**src/rtl/mem_bus_sequencer.sv**
```systemverilog
// Memory bus sequencer: time-shares the address/data buses between instruction
// fetch (PC) and data load/store (transfer register) as a registered Moore FSM.
module mem_bus_sequencer #(
  parameter int DELAY_RISE         = 0,
  parameter int DELAY_FALL         = 0,
  parameter int READ_WAIT_CYCLES   = 0,
  parameter int WRITE_PULSE_CYCLES = 1,
  parameter int FLUSH_CYCLES       = 2
) (
  input  logic       CLK,
  input  logic       RST,
  input  logic       FETCH_EN,
  input  logic       HALT,
  input  logic       DATA_REQ,
  input  logic       DATA_WRITE,
  input  logic       BRANCH,
  output logic       PC_ASSERT_bar,
  output logic       TX_ASSERT_ADDR_bar,
  output logic       MEM_OE_bar,
  output logic       MEM_WE_bar,
  output logic       DISPATCH_bar,
  output logic       PC_TICK,
  output logic       PIPELINE_CANCEL,
  output logic       STALL,
  output logic       DATA_ACK,
  output logic [2:0] STATE
);

  // Delays belong to the gate model only; they just have to be sane here.
  if (DELAY_RISE < 0 || DELAY_FALL < 0) begin : g_bad_delay
    $error("mem_bus_sequencer: negative output delay");
  end
  if (READ_WAIT_CYCLES < 0 || READ_WAIT_CYCLES > 14) begin : g_bad_read_wait
    $error("mem_bus_sequencer: READ_WAIT_CYCLES must be 0..14");
  end
  if (WRITE_PULSE_CYCLES < 1 || WRITE_PULSE_CYCLES > 15) begin : g_bad_write_pulse
    $error("mem_bus_sequencer: WRITE_PULSE_CYCLES must be 1..15");
  end
  if (FLUSH_CYCLES < 1 || FLUSH_CYCLES > 15) begin : g_bad_flush
    $error("mem_bus_sequencer: FLUSH_CYCLES must be 1..15");
  end

  localparam logic [3:0] RD_LOAD = 4'(READ_WAIT_CYCLES + 1);
  localparam logic [3:0] WR_LOAD = 4'(WRITE_PULSE_CYCLES);
  localparam logic [3:0] FL_LOAD = 4'(FLUSH_CYCLES);

  typedef enum logic [2:0] {
    S_IDLE         = 3'd0,
    S_FETCH        = 3'd1,
    S_DATA_SETUP   = 3'd2,
    S_DATA_ACCESS  = 3'd3,
    S_DATA_RECOVER = 3'd4,
    S_FLUSH        = 3'd5
  } state_t;

  state_t     state_q, state_d;
  logic [3:0] cnt_q, cnt_d;
  logic       pend_q, pend_d;   // branch taken while the bus was busy with data
  logic       wr_q, wr_d;       // latched DATA_WRITE of the current access
  logic       halt_q, halt_d;   // HALT observed while flushing

  always_ff @(posedge CLK or posedge RST) begin
    if (RST) begin
      state_q <= S_IDLE;
      cnt_q   <= 4'd0;
      pend_q  <= 1'b0;
      wr_q    <= 1'b0;
      halt_q  <= 1'b0;
    end else begin
      state_q <= state_d;
      cnt_q   <= cnt_d;
      pend_q  <= pend_d;
      wr_q    <= wr_d;
      halt_q  <= halt_d;
    end
  end

  always_comb begin
    state_d = state_q;
    cnt_d   = cnt_q;
    pend_d  = pend_q;
    wr_d    = wr_q;
    halt_d  = halt_q;
    case (state_q)
      S_IDLE: begin
        if (FETCH_EN && !HALT) state_d = S_FETCH;
      end
      S_FETCH: begin
        if (BRANCH) begin
          state_d = S_FLUSH;
          cnt_d   = FL_LOAD;
          halt_d  = HALT;
          pend_d  = 1'b0;
        end else if (HALT) begin
          state_d = S_IDLE;
        end else if (DATA_REQ) begin
          state_d = S_DATA_SETUP;
          wr_d    = DATA_WRITE;
        end else if (!FETCH_EN) begin
          state_d = S_IDLE;
        end
      end
      S_DATA_SETUP: begin
        state_d = S_DATA_ACCESS;
        cnt_d   = wr_q ? WR_LOAD : RD_LOAD;
        if (BRANCH) pend_d = 1'b1;
      end
      S_DATA_ACCESS: begin
        if (BRANCH) pend_d = 1'b1;
        cnt_d = cnt_q - 4'd1;
        if (cnt_q == 4'd1) state_d = S_DATA_RECOVER;
      end
      S_DATA_RECOVER: begin
        // A branch arriving in this last cycle must not be lost.
        if (pend_q || BRANCH) begin
          state_d = S_FLUSH;
          cnt_d   = FL_LOAD;
          halt_d  = HALT;
          pend_d  = 1'b0;
        end else if (HALT) begin
          state_d = S_IDLE;
        end else begin
          state_d = S_FETCH;
        end
      end
      S_FLUSH: begin
        halt_d = halt_q | HALT;
        if (BRANCH) begin
          cnt_d = FL_LOAD;
        end else if (cnt_q == 4'd1) begin
          state_d = (halt_q || HALT) ? S_IDLE : S_FETCH;
          halt_d  = 1'b0;
        end else begin
          cnt_d = cnt_q - 4'd1;
        end
      end
      default: begin
        state_d = S_IDLE;
        cnt_d   = 4'd0;
        pend_d  = 1'b0;
        halt_d  = 1'b0;
      end
    endcase
  end

  always_comb begin
    PC_ASSERT_bar      = 1'b0;
    TX_ASSERT_ADDR_bar = 1'b1;
    MEM_OE_bar         = 1'b0;
    MEM_WE_bar         = 1'b1;
    DISPATCH_bar       = 1'b1;
    PC_TICK            = 1'b0;
    PIPELINE_CANCEL    = 1'b0;
    STALL              = 1'b0;
    DATA_ACK           = 1'b0;
    case (state_q)
      S_FETCH: begin
        DISPATCH_bar = 1'b0;
        PC_TICK      = 1'b1;
      end
      S_DATA_SETUP: begin
        PC_ASSERT_bar      = 1'b1;
        TX_ASSERT_ADDR_bar = 1'b0;
        MEM_OE_bar         = wr_q;
        STALL              = 1'b1;
      end
      S_DATA_ACCESS: begin
        PC_ASSERT_bar      = 1'b1;
        TX_ASSERT_ADDR_bar = 1'b0;
        MEM_OE_bar         = wr_q;
        MEM_WE_bar         = !wr_q;
        STALL              = 1'b1;
      end
      S_DATA_RECOVER: begin
        PC_ASSERT_bar      = 1'b1;
        TX_ASSERT_ADDR_bar = 1'b0;
        MEM_OE_bar         = wr_q;
        STALL              = 1'b1;
        DATA_ACK           = 1'b1;
      end
      S_FLUSH: begin
        PIPELINE_CANCEL = 1'b1;
      end
      default: ;
    endcase
  end

  assign STATE = state_q;

endmodule
```
**config.mk**
```make
export PLATFORM = ihp-sg13g2
export DESIGN_NAME = mem_bus_sequencer
export DESIGN_NICKNAME = d
export VERILOG_FILES = /design/src/rtl/mem_bus_sequencer.sv
export SDC_FILE = /design/constraint.sdc
export NUM_CORES = 1
export LEC_CHECK = 0
export BUFFER_PORTS_ARGS = -buffer_cell sg13g2_buf_2
export CORE_AREA = 18 18 81 84
export CTS_BUF_LIST = sg13g2_buf_8
export DETAILED_ROUTE_END_ITERATION = 10
export DIE_AREA = 0 0 99 102
export GPL_TIMING_DRIVEN = 0
export PLACE_DENSITY_LB_ADDON = 0.1
export SLEW_MARGIN = 20
export SYNTH_ARGS = -nofsm -noshare
export SYNTH_HDL_FRONTEND = slang
export SYNTH_SLANG_ARGS = --single-unit
```
**constraint.sdc**
```tcl
create_clock -name CLK -period 0.95 [get_ports CLK]
set_input_delay 0.19 -clock CLK [delete_from_list [all_inputs] [get_ports CLK]]
set_output_delay 0.19 -clock CLK [all_outputs]
set_load 0.02 [all_outputs]
```
==> flow_summary_export.csv, run 1 <==
group,metric,value,unit
run_status,outcome,"complete, but fails checks",
run_status,violations,"setup timing",
power,comb_power_share,53.5,%
clock_tree,clkLatencyLatePin,120,ps
clock_tree,cts.sinks,10,
cells_and_area,area_delta_synth_final,41.7,%
timing,hold_violations,0,
timing,max-slew-margin-rel,89.8,%
place,dpl.hpwl,2270,um
grt,grt_pass1_wl,4970,um
yosys,ys_ff_latch,10,
power,p_per_area,1450,nW/um^2
clock_tree,clock_tree.root_cell,"buf_8",
cells_and_area,fin_util,46.6,%
power,p_leak,146,nW
yosys,synth_compound_area_share,19.3,%
routing,wl_per_cell,22.7,um
setup_path,crit_path_start_kind,"flip-flop",
routing,dr.pass1.iters,4,
timing,worst_hold_slack,260,ps
routing,wl,3060,um
floorplanning,fp.coreArea,4010,um^2
setup_path,cp.required,760,ps
yosys,synth-simple-area-share,30.3,%
floorplanning,die_w,99,um
routing,wl_metal2,1590,um
clock_tree,tritoncts,"built",
power,pwr-share-clk,12.9,%
yosys,synth-seq-area-share,37.2,%
grt,grt-ovfl-total,0,
cells_and_area,final_nets,143,
cells_and_area,diodes,0,
routing,route.vias.total,808,
yosys,synthXorXnorAreaFrac,2.20,%
floorplanning,start_util,32.9,%
setup_path,cp-end-kind,"output port",
timing,setup_tns,-603,ps
yosys,synthMuxAreaShare,2.76,%
setup_path,cp_max_fo,4,
flow_run,cap_violations,0,
timing,drv_fanout,0,
timing,skew,0.476,ps
yosys,synth_fp_nets,103,
routing,wl_metal4,115,um
floorplanning,pin_count,19,
power,p_seq_share,33.7,%
clock_tree,cts.clk_slew.worst_paths,30,ps
cells_and_area,layout_common_cells,"19 x buf_2, 12 x buf_1, 11 x o21ai_1",
clock_tree,cts-buffers-inserted,3,
timing,setup_viol,13,
cells_and_area,drive_gt1_share,39.3,%
setup_path,worstSetupPathType,"flip-flop to output port",
routing,dr_wl_metal3,1360,um
clock_tree,h-tree-depth,1,
min_path,hold_class,"input pin to flip-flop",
power,internal_power,1.78,mW
place,place_congestion,0.482,
yosys,ys_warn_count,1,
cells_and_area,design_area,1870,um^2
timing,period_share,111,%
timing,worstMarginPinSlew,256,ps
timing,slew_viol_final,0,
routing,postRouteAntennaNets,0,
yosys,syn_inst,96,
grt,grt_pass1_vias,825,
floorplanning,die_area,10100,um^2
yosys,synth_cell_types,27,
grt,antenna_found_initial,0,
cells_and_area,layout_commonest_cell,"buf_2",
clock_tree,clk_path_buf_depth,2,
floorplanning,num_tap_cells,0,
routing,via_per_inst,5.99,
grt,grt_usage,4.52,%
floorplanning,die_h,102,um
yosys,synth_comb_area_leader,"simple AND/OR/NAND/NOR gates",
power,swShare,34.3,%
clock_tree,ctsHoldBuffers,0,
timing,fin_ws,-103,ps
yosys,synthesis.area,1320,um^2
power,peakVddDrop,0.00521,V
yosys,syn_area_per_cell,13.7,um^2
timing,rsz0062_at_grt,"yes",
place,portBuffers,17,
timing,fmax,949,MHz
grt,grt_max_degree,9,
setup_path,critPathArrivalTime,860,ps
timing,period_needed,1050,ps
place,place_area,1530,um^2
routing,drtIter0Drc,72,
routing,drc,0,
floorplanning,rows,17,
cells_and_area,final_cells,135,
power,power_switching,0.932,mW
place,numPlacedInstances,118,
[synth_stat cells, drive strengths merged]
cell type  number  area share (%)
nor2           11             6.6
o21ai          11             7.6
dfrbpq         10              37
inv             8             3.4
nand2           8             4.4
buf             5             4.8
nor2b           5             3.7
nor3            5             4.0
a221oi          4             4.4
a22oi           4             3.3
and2            4             2.8
a21oi           3             2.1
nand2b          3             2.1
nand3           3             2.1
or2             3             2.1
a21o            2             1.9
mux2            2             2.8
nor4            2             1.7
xnor2           2             2.2
nand3b          1            0.96
[worst max-delay path, stage by stage, from the launching register on]
cell and delay, ps:
dfrbpq_2 190, buf_8 80, buf_16 70, and2_2 80, or2_2 140, and2_2 90, buf_8 80
[state kept, by name (all words and copies together) (netlist names)]
signal,flops
cnt_q,4
STATE,3
halt_q,1
pend_q,1
wr_q,1
[per-layer routing]
layer	GRT usage, %	part of all wire (%)	vias up
Metal4	0	3.8	0
Metal3	7.47	44	18
Metal2	10.9	52	373
Metal1	-	-	417
Metal5	0	0	-
[worst paths after layout]
| check | to | slack (ps) | start | depth (start not counted) |
|---|---|---|---|---|
| max in group asynchronous | cnt_q[0] | 290 | RST | 3 |
| worst min-delay path | wr_q | 260 | DATA_WRITE | 2 |
| worst min register to register | halt_q | 310 | halt_q | 1 |
| min in group asynchronous | halt_q | 330 | RST | 2 |
| worst max register to register | cnt_q[0] | -50 | STATE[2] | 6 |
| worst max-delay path | MEM_OE_bar | -100 | STATE[2] | 6 |
[power by group through the flow]
stage	combinational, mW	clock, mW	sequential (mW)
after floorplan	0.773	0	0.923
after global placement	1.10	0	0.926
after detailed placement	1.11	0	0.926
after CTS	1.34	0.357	0.906
after global routing	1.58	0.374	0.934
final	1.45	0.349	0.914
[kinds of logic (layout without fill, tap and decap cells)]
logic type	after synthesis	in the layout
XOR/XNOR	2	2
multiplexers	2	2
AO/OA/AOI/OAI	24	24
flip-flops	10	10
buffers and inverters	13	52
AND/OR/NAND/NOR	45	45
[final cells by class]
class / count / area, um^2
multi-input cells: 73 / 771
repair buffers: 35 / 386
plain buffers: 5 / 88.9
clock inverters: 1 / 5.44
clock buffers: 3 / 70.8
fillers: 250 / 2140
flip-flops and latches: 10 / 497
inverters: 8 / 47.2
[through the flow]
step / worst slack [ps] / power [mW]
global placement: -94.9 / 2.03
floorplan: -6.66 / 1.70
global route: -138 / 2.89
detailed placement: -198 / 2.03
CTS: -129 / 2.61
finish: -103 / 2.72
[what timing repair did]
item / in CTS / in global routing
setup endpoints to repair: 17 / 17
setup buffers: 9 / 7
pin swaps: 6 / 10
resized for setup: 18 / 13
No activity file was read; power rests on OpenSTA's default activity.
==> run 2, diff against run 1 <==
--- a/config.mk
+++ b/config.mk
@@ -5,12 +5,13 @@
 export SDC_FILE = /design/constraint.sdc
 export NUM_CORES = 1
 export LEC_CHECK = 0
+export ABC_AREA = 1
 export BUFFER_PORTS_ARGS = -buffer_cell sg13g2_buf_2
 export CORE_AREA = 18 18 81 84
 export CTS_BUF_LIST = sg13g2_buf_8
 export DETAILED_ROUTE_END_ITERATION = 10
 export DIE_AREA = 0 0 99 102
-export GPL_TIMING_DRIVEN = 0
+export HOLD_SLACK_MARGIN = 0.03
 export PLACE_DENSITY_LB_ADDON = 0.1
 export SLEW_MARGIN = 20
 export SYNTH_ARGS = -nofsm -noshare
==> run 2 against run 1 <==
Area after synthesis up 12%. Critical path type unchanged. Register-to-register slack better by 30 ps. Largest cell class unchanged. Setup slack better by 56 ps. Sequential share of layout area down 3.1 points. Power up 5.5%. The flow still finishes with violations (setup timing). Largest power group unchanged. Clock power up 1%. Final cell count up 39%. Wire length up 16%. Critical endpoint is now DISPATCH_bar.
==> flow_summary_export.csv, run 2 <==
group,metric,value,unit
clock_tree,cts.clk_slew.worst_paths,30,ps
clock_tree,h-tree-depth,1,
yosys,synth_cell_types,20,
cells_and_area,diodes,0,
routing,postRouteAntennaNets,0,
yosys,synth_fp_nets,137,
grt,grt-ovfl-total,0,
cells_and_area,drive_gt1_share,29.3,%
floorplanning,pin_count,19,
cells_and_area,layout_commonest_cell,"nand2_1",
cells_and_area,design_area,2110,um^2
clock_tree,tritoncts,"built",
timing,max-slew-margin-rel,92.7,%
power,internal_power,1.79,mW
yosys,syn_area_per_cell,11.3,um^2
power,p_per_area,1360,nW/um^2
timing,hold_violations,0,
floorplanning,die_h,102,um
cells_and_area,area_delta_synth_final,43.3,%
power,swShare,37.7,%
floorplanning,start_util,36.7,%
timing,rsz0062_at_grt,"yes",
clock_tree,clock_tree.root_cell,"buf_8",
clock_tree,cts.sinks,10,
grt,grt_pass1_vias,957,
cells_and_area,final_cells,188,
grt,grt_pass1_wl,5720,um
floorplanning,die_area,10100,um^2
place,place_area,1820,um^2
yosys,ys_ff_latch,10,
routing,via_per_inst,5.07,
cells_and_area,largest_reg_flops,4,
yosys,synth_area_leaders,"dfrbpq_1 33%, nand2_1 22%, nor2_1 10%, nand3_1 7.4%, inv_1 5.2%",
grt,grt_usage,5.24,%
timing,drv_fanout,0,
yosys,synth_most_common_cell,"nand2_1",
power,pwr-share-clk,12.3,%
timing,slew_viol_final,0,
setup_path,cp_max_fo,5,
power,p_leak,131,nW
routing,drc,0,
cells_and_area,largest_register,"cnt_q",
clock_tree,clk_path_buf_depth,2,
setup_path,cp-end-kind,"output port",
place,portBuffers,18,
routing,wl,3550,um
grt,antenna_found_initial,0,
yosys,synthDominantCellAreaShare,33.3,%
cells_and_area,layout_common_cells,"39 x nand2_1, 28 x buf_1, 20 x buf_2",
grt,grt_max_degree,8,
setup_path,cp.required,760,ps
place,place_congestion,0.452,
place,dpl.hpwl,2750,um
timing,period_share,105,%
yosys,syn_inst,130,
routing,drtIter0Drc,88,
clock_tree,ctsHoldBuffers,0,
yosys,synth-seq-area-share,33.3,%
floorplanning,fp.coreArea,4010,um^2
run_status,violations,"setup timing",
setup_path,worstSetupPathType,"flip-flop to output port",
power,comb_power_share,56.0,%
clock_tree,cts-buffers-inserted,3,
routing,dr.pass1.iters,4,
yosys,synth_commonest_cells,"44 x nand2_1, 21 x nor2_1, 14 x inv_1",
yosys,synth_top_area_cell,"dfrbpq_1",
setup_path,critPathArrivalTime,810,ps
place,dp_slack,-10.1,ps
power,p_seq_share,31.7,%
timing,fmax,1000,MHz
routing,wl_per_cell,18.9,um
setup_path,crit_path_start_kind,"flip-flop",
routing,route.vias.total,953,
cells_and_area,final_nets,196,
timing,period_needed,997,ps
clock_tree,clkLatencyLatePin,130,ps
floorplanning,rows,17,
power,p_total,2.86,mW
min_path,hold_class,"input pin to flip-flop",
timing,setup_viol,10,
power,peakVddDrop,0.0119,V
run_status,outcome,"complete, but fails checks",
floorplanning,num_tap_cells,0,
floorplanning,die_w,99,um
yosys,ys_warn_count,1,
place,numPlacedInstances,173,
timing,fin_ws,-47.1,ps
yosys,synthesis.area,1470,um^2
flow_run,cap_violations,0,
power,power_switching,1.08,mW
timing,worstMarginPinSlew,184,ps
yosys,synth-main-ff-cell,"dfrbpq_1",
timing,skew,0.636,ps
[run 2: changes by cell type in the layout (fill, tap and decap cells not counted), sizes merged, moves of 3 or more]
cell	change
o21ai	-5
a221oi	-4
nand3	+9
a22oi	-3
nand2	+38
and2	-4
inv	+8
or2	-3
nor2	+13
buf	+16
[run 2: metal layers]
metal | part of all wire, % | GRT usage, % | up-vias | wire length [um]
Metal3 | 35 | 7.10 | 26 | 1260
Metal4 | 4.1 | 0 | 0 | 146
Metal2 | 60 | 14.6 | 402 | 2150
Metal5 | 0 | 0 | - | 0
Metal1 | - | - | 525 | -
[run 2: layout make-up]
type                       instances  area [um^2]
sequential                        10          495
clock inverter                     1         5.44
clock buffer                       3         70.8
multi-input combinational        102          873
inverter                          16          107
fill                             250         1900
timing repair buffer              56          555
[run 2: worst max-delay path, cell delays in order (launching register included)]
cell,delay [ps]
dfrbpq_2,230
inv_4,40
nand2_2,70
buf_1,90
nor2_2,110
inv_2,70
buf_8,80
[run 2: worst paths after layout]
kind / startpoint / endpoint / slack (ps) / cells past startpoint
max: STATE[1] / DISPATCH_bar / -50 / 6
min: DATA_WRITE / wr_q / 240 / 3
max reg2reg: STATE[1] / STATE[2] / -20 / 9
min reg2reg: pend_q / pend_q / 300 / 2
max in group asynchronous: RST / cnt_q[2] / 450 / 3
min in group asynchronous: RST / STATE[1] / 340 / 2
[run 2: metrics by stage]
stage	hold slack, ps	util, %	setup TNS [ps]
3_5_place_dp	284	45.3	-29.2
2_1_floorplan	264	-	-123
3_3_place_gp	288	45.3	-22.2
5_1_grt	240	52.5	-1380
6_report	240	52.5	-161
4_1_cts	239	51.0	-66.1
[run 2: logic make-up (layout without fill, tap and decap cells)]
| family | count (synthesis) | count (layout) | synth area share (%) |
|---|---|---|---|
| flops | 10 | 10 | 33.3 |
| xor+xnor | 1 | 1 | 0.988 |
| compound gates | 8 | 8 | 5.06 |
| simple gates | 93 | 93 | 50.6 |
| buf+inv | 18 | 76 | 10.0 |
[run 2: what timing repair did]
action,4_1_cts,5_1_grt
setup buffers,8,3
pin swaps,6,6
gates resized for setup,14,7
setup endpoints to repair,9,19
[run 2: power by group through the flow]
stage	combinational, mW	clock [mW]	sequential, mW
after detailed placement	1.28	0	0.912
after CTS	1.52	0.361	0.908
final	1.60	0.353	0.907
after global routing	1.77	0.380	0.926
after global placement	1.27	0	0.907
after floorplan	0.908	0	0.914
==> run 3, diff against run 2 <==
--- a/config.mk
+++ b/config.mk
@@ -5,7 +5,6 @@
 export SDC_FILE = /design/constraint.sdc
 export NUM_CORES = 1
 export LEC_CHECK = 0
-export ABC_AREA = 1
 export BUFFER_PORTS_ARGS = -buffer_cell sg13g2_buf_2
 export CORE_AREA = 18 18 81 84
 export CTS_BUF_LIST = sg13g2_buf_8
==> run 3 against run 2 <==
Sequential power decreased by 1%. Clock skew is 1.2 ps higher. First-iteration DRC count down 61%. Global-route usage shrank 0.63 points. Combinational power fell by 8%. The flow still finishes with violations (setup timing). Sequential share of layout area rose by 2.4 points. Core utilization decreased by 4.8 points. Power down 4.9%.
==> flow_summary_export.csv, run 3 (synthesis results as in run 1) <==
group,metric,value,unit
setup_path,worstSetupPathType,"flip-flop to output port",
cells_and_area,largest_reg_flops,4,
timing,drv_fanout,0,
timing,rsz0062_at_grt,"yes",
setup_path,cp_max_fo,4,
grt,antenna_found_initial,0,
routing,dr_wl_metal3,1310,um
routing,via_per_inst,5.63,
floorplanning,rows,17,
timing,max-slew-margin-rel,92.7,%
cells_and_area,largest_register,"cnt_q",
clock_tree,tritoncts,"built",
cells_and_area,layout_commonest_cell,"buf_1",
floorplanning,start_util,32.9,%
clock_tree,clock_tree.root_cell,"buf_8",
floorplanning,die_area,10100,um^2
min_path,hold_class,"input pin to flip-flop",
cells_and_area,final_cells,151,
floorplanning,die_w,99,um
power,p_per_area,1420,nW/um^2
setup_path,critPathArrivalTime,800,ps
place,portBuffers,18,
grt,grt_usage,4.61,%
power,p_leak,139,nW
cells_and_area,final_nets,159,
clock_tree,cts.sinks,10,
setup_path,rrSetupSlack,-10,ps
clock_tree,clk_path_buf_depth,2,
timing,slew_viol_final,0,
clock_tree,cts.clk_slew.worst_paths,30,ps
floorplanning,die_h,102,um
min_path,hold_depth,2,
cells_and_area,layout_common_cells,"30 x buf_1, 21 x buf_2, 11 x o21ai_1",
routing,postRouteAntennaNets,0,
run_status,outcome,"complete, but fails checks",
grt,grt_max_degree,9,
routing,route.vias.total,850,
cells_and_area,drive_gt1_share,37.1,%
grt,grt_pass1_wl,5120,um
floorplanning,num_tap_cells,0,
place,dpl.hpwl,2560,um
flow_run,cap_violations,0,
setup_path,r2r-end,"cnt_q[0]",
power,peakVddDrop,0.0107,V
clock_tree,ctsHoldBuffers,0,
timing,fmax,1010,MHz
timing,setup_viol,3,
clock_tree,clkLatencyLatePin,120,ps
place,numPlacedInstances,136,
timing,worstMarginPinSlew,183,ps
cells_and_area,area_delta_synth_final,45.2,%
setup_path,cp-end-kind,"output port",
routing,wl_metal2,1810,um
routing,wl_metal4,105,um
clock_tree,cts-buffers-inserted,3,
timing,skew,1.80,ps
timing,period_share,104,%
timing,period_needed,989,ps
floorplanning,pin_count,19,
floorplanning,fp.coreArea,4010,um^2
clock_tree,h-tree-depth,1,
run_status,violations,"setup timing",
setup_path,reg2reg_from,"STATE[0]",
grt,grt_pass1_vias,830,
routing,wl_per_cell,21.3,um
setup_path,cp.required,760,ps
timing,fin_ws,-39.1,ps
setup_path,crit_path_start_kind,"flip-flop",
routing,dr.pass1.iters,4,
routing,drc,0,
cells_and_area,final.fill_count,263,
setup_path,critPathCapture,"MEM_OE_bar",
timing,hold_violations,0,
grt,grt-ovfl-total,0,
cells_and_area,diodes,0,
routing,wl,3220,um
setup_path,reg2reg_depth,6,
cells_and_area,fin_util,47.7,%
setup_path,setup.worst_path.start,"STATE[2]",
place,place_congestion,0.494,
routing,drtIter0Drc,34,
## run 3: changes by cell type in the layout (fill, tap and decap cells not counted), sizes merged, moves of 3 or more
cell,previous run,this run
inv,17,9
a221oi,0,4
o21ai,6,11
nand3,12,3
or2,0,3
nand2,46,8
a22oi,1,4
nor2,24,11
and2,0,4
## run 3: through the flow
step           hold WS, ps  power (mW)  area (um^2)  setup TNS, ps  worst slack (ps)
5_1_grt                265        2.92         1910           -378             -73.7
3_3_place_gp           312        2.14         1650              0             0.444
4_1_cts                259        2.61         1810          -65.1             -42.7
2_1_floorplan          284        1.70         1340          -13.1             -6.66
6_report               260        2.72         1910          -57.9             -39.1
3_5_place_dp           309        2.14         1650          -32.3             -24.3
## run 3: cell type report
class	count	area, um^2	share of cell area, %
multi-input cells	73	775	40.5
flip-flops and latches	10	495	25.9
clock buffers	3	70.8	3.70
clock inverters	1	5.44	0.285
inverters	8	49.0	2.56
repair buffers	56	517	27.0
## run 3: how the worst min path moves through the flow
stage	from	endpoint	slack, ps
6_report	DATA_WRITE	wr_q	260
5_1_grt	DATA_WRITE	wr_q	260
4_1_cts	DATA_WRITE	wr_q	260
3_5_place_dp	halt_q	halt_q	310
3_3_place_gp	halt_q	halt_q	310
2_1_floorplan	cnt_q[2]	cnt_q[2]	280
## run 3: repair_timing
action	in CTS	in global routing
pin swaps	1	8
gates resized for setup	7	17
setup buffers	6	6
endpoints found under the setup margin	8	14
## run 3: where the power goes
group | switching [mW] | internal [mW]
Clock | 0.112 | 0.236
Combinational | 0.763 | 0.720
Sequential | 0.0904 | 0.804
## run 3: metal layers
metal / vias to the layer above / share of wire (%) / GRT usage, %
Metal3: 18 / 41 / 6.80
Metal1: 453 / - / -
Metal5: - / 0 / 0
Metal4: 0 / 3.3 / 0
Metal2: 379 / 56 / 12.2
## run 3: critical path, cell delays in order, from the launching register on
cell and delay, ps:
dfrbpq_2 200, buf_8 80, and2_2 80, or2_2 140, and2_2 100, buf_8 80
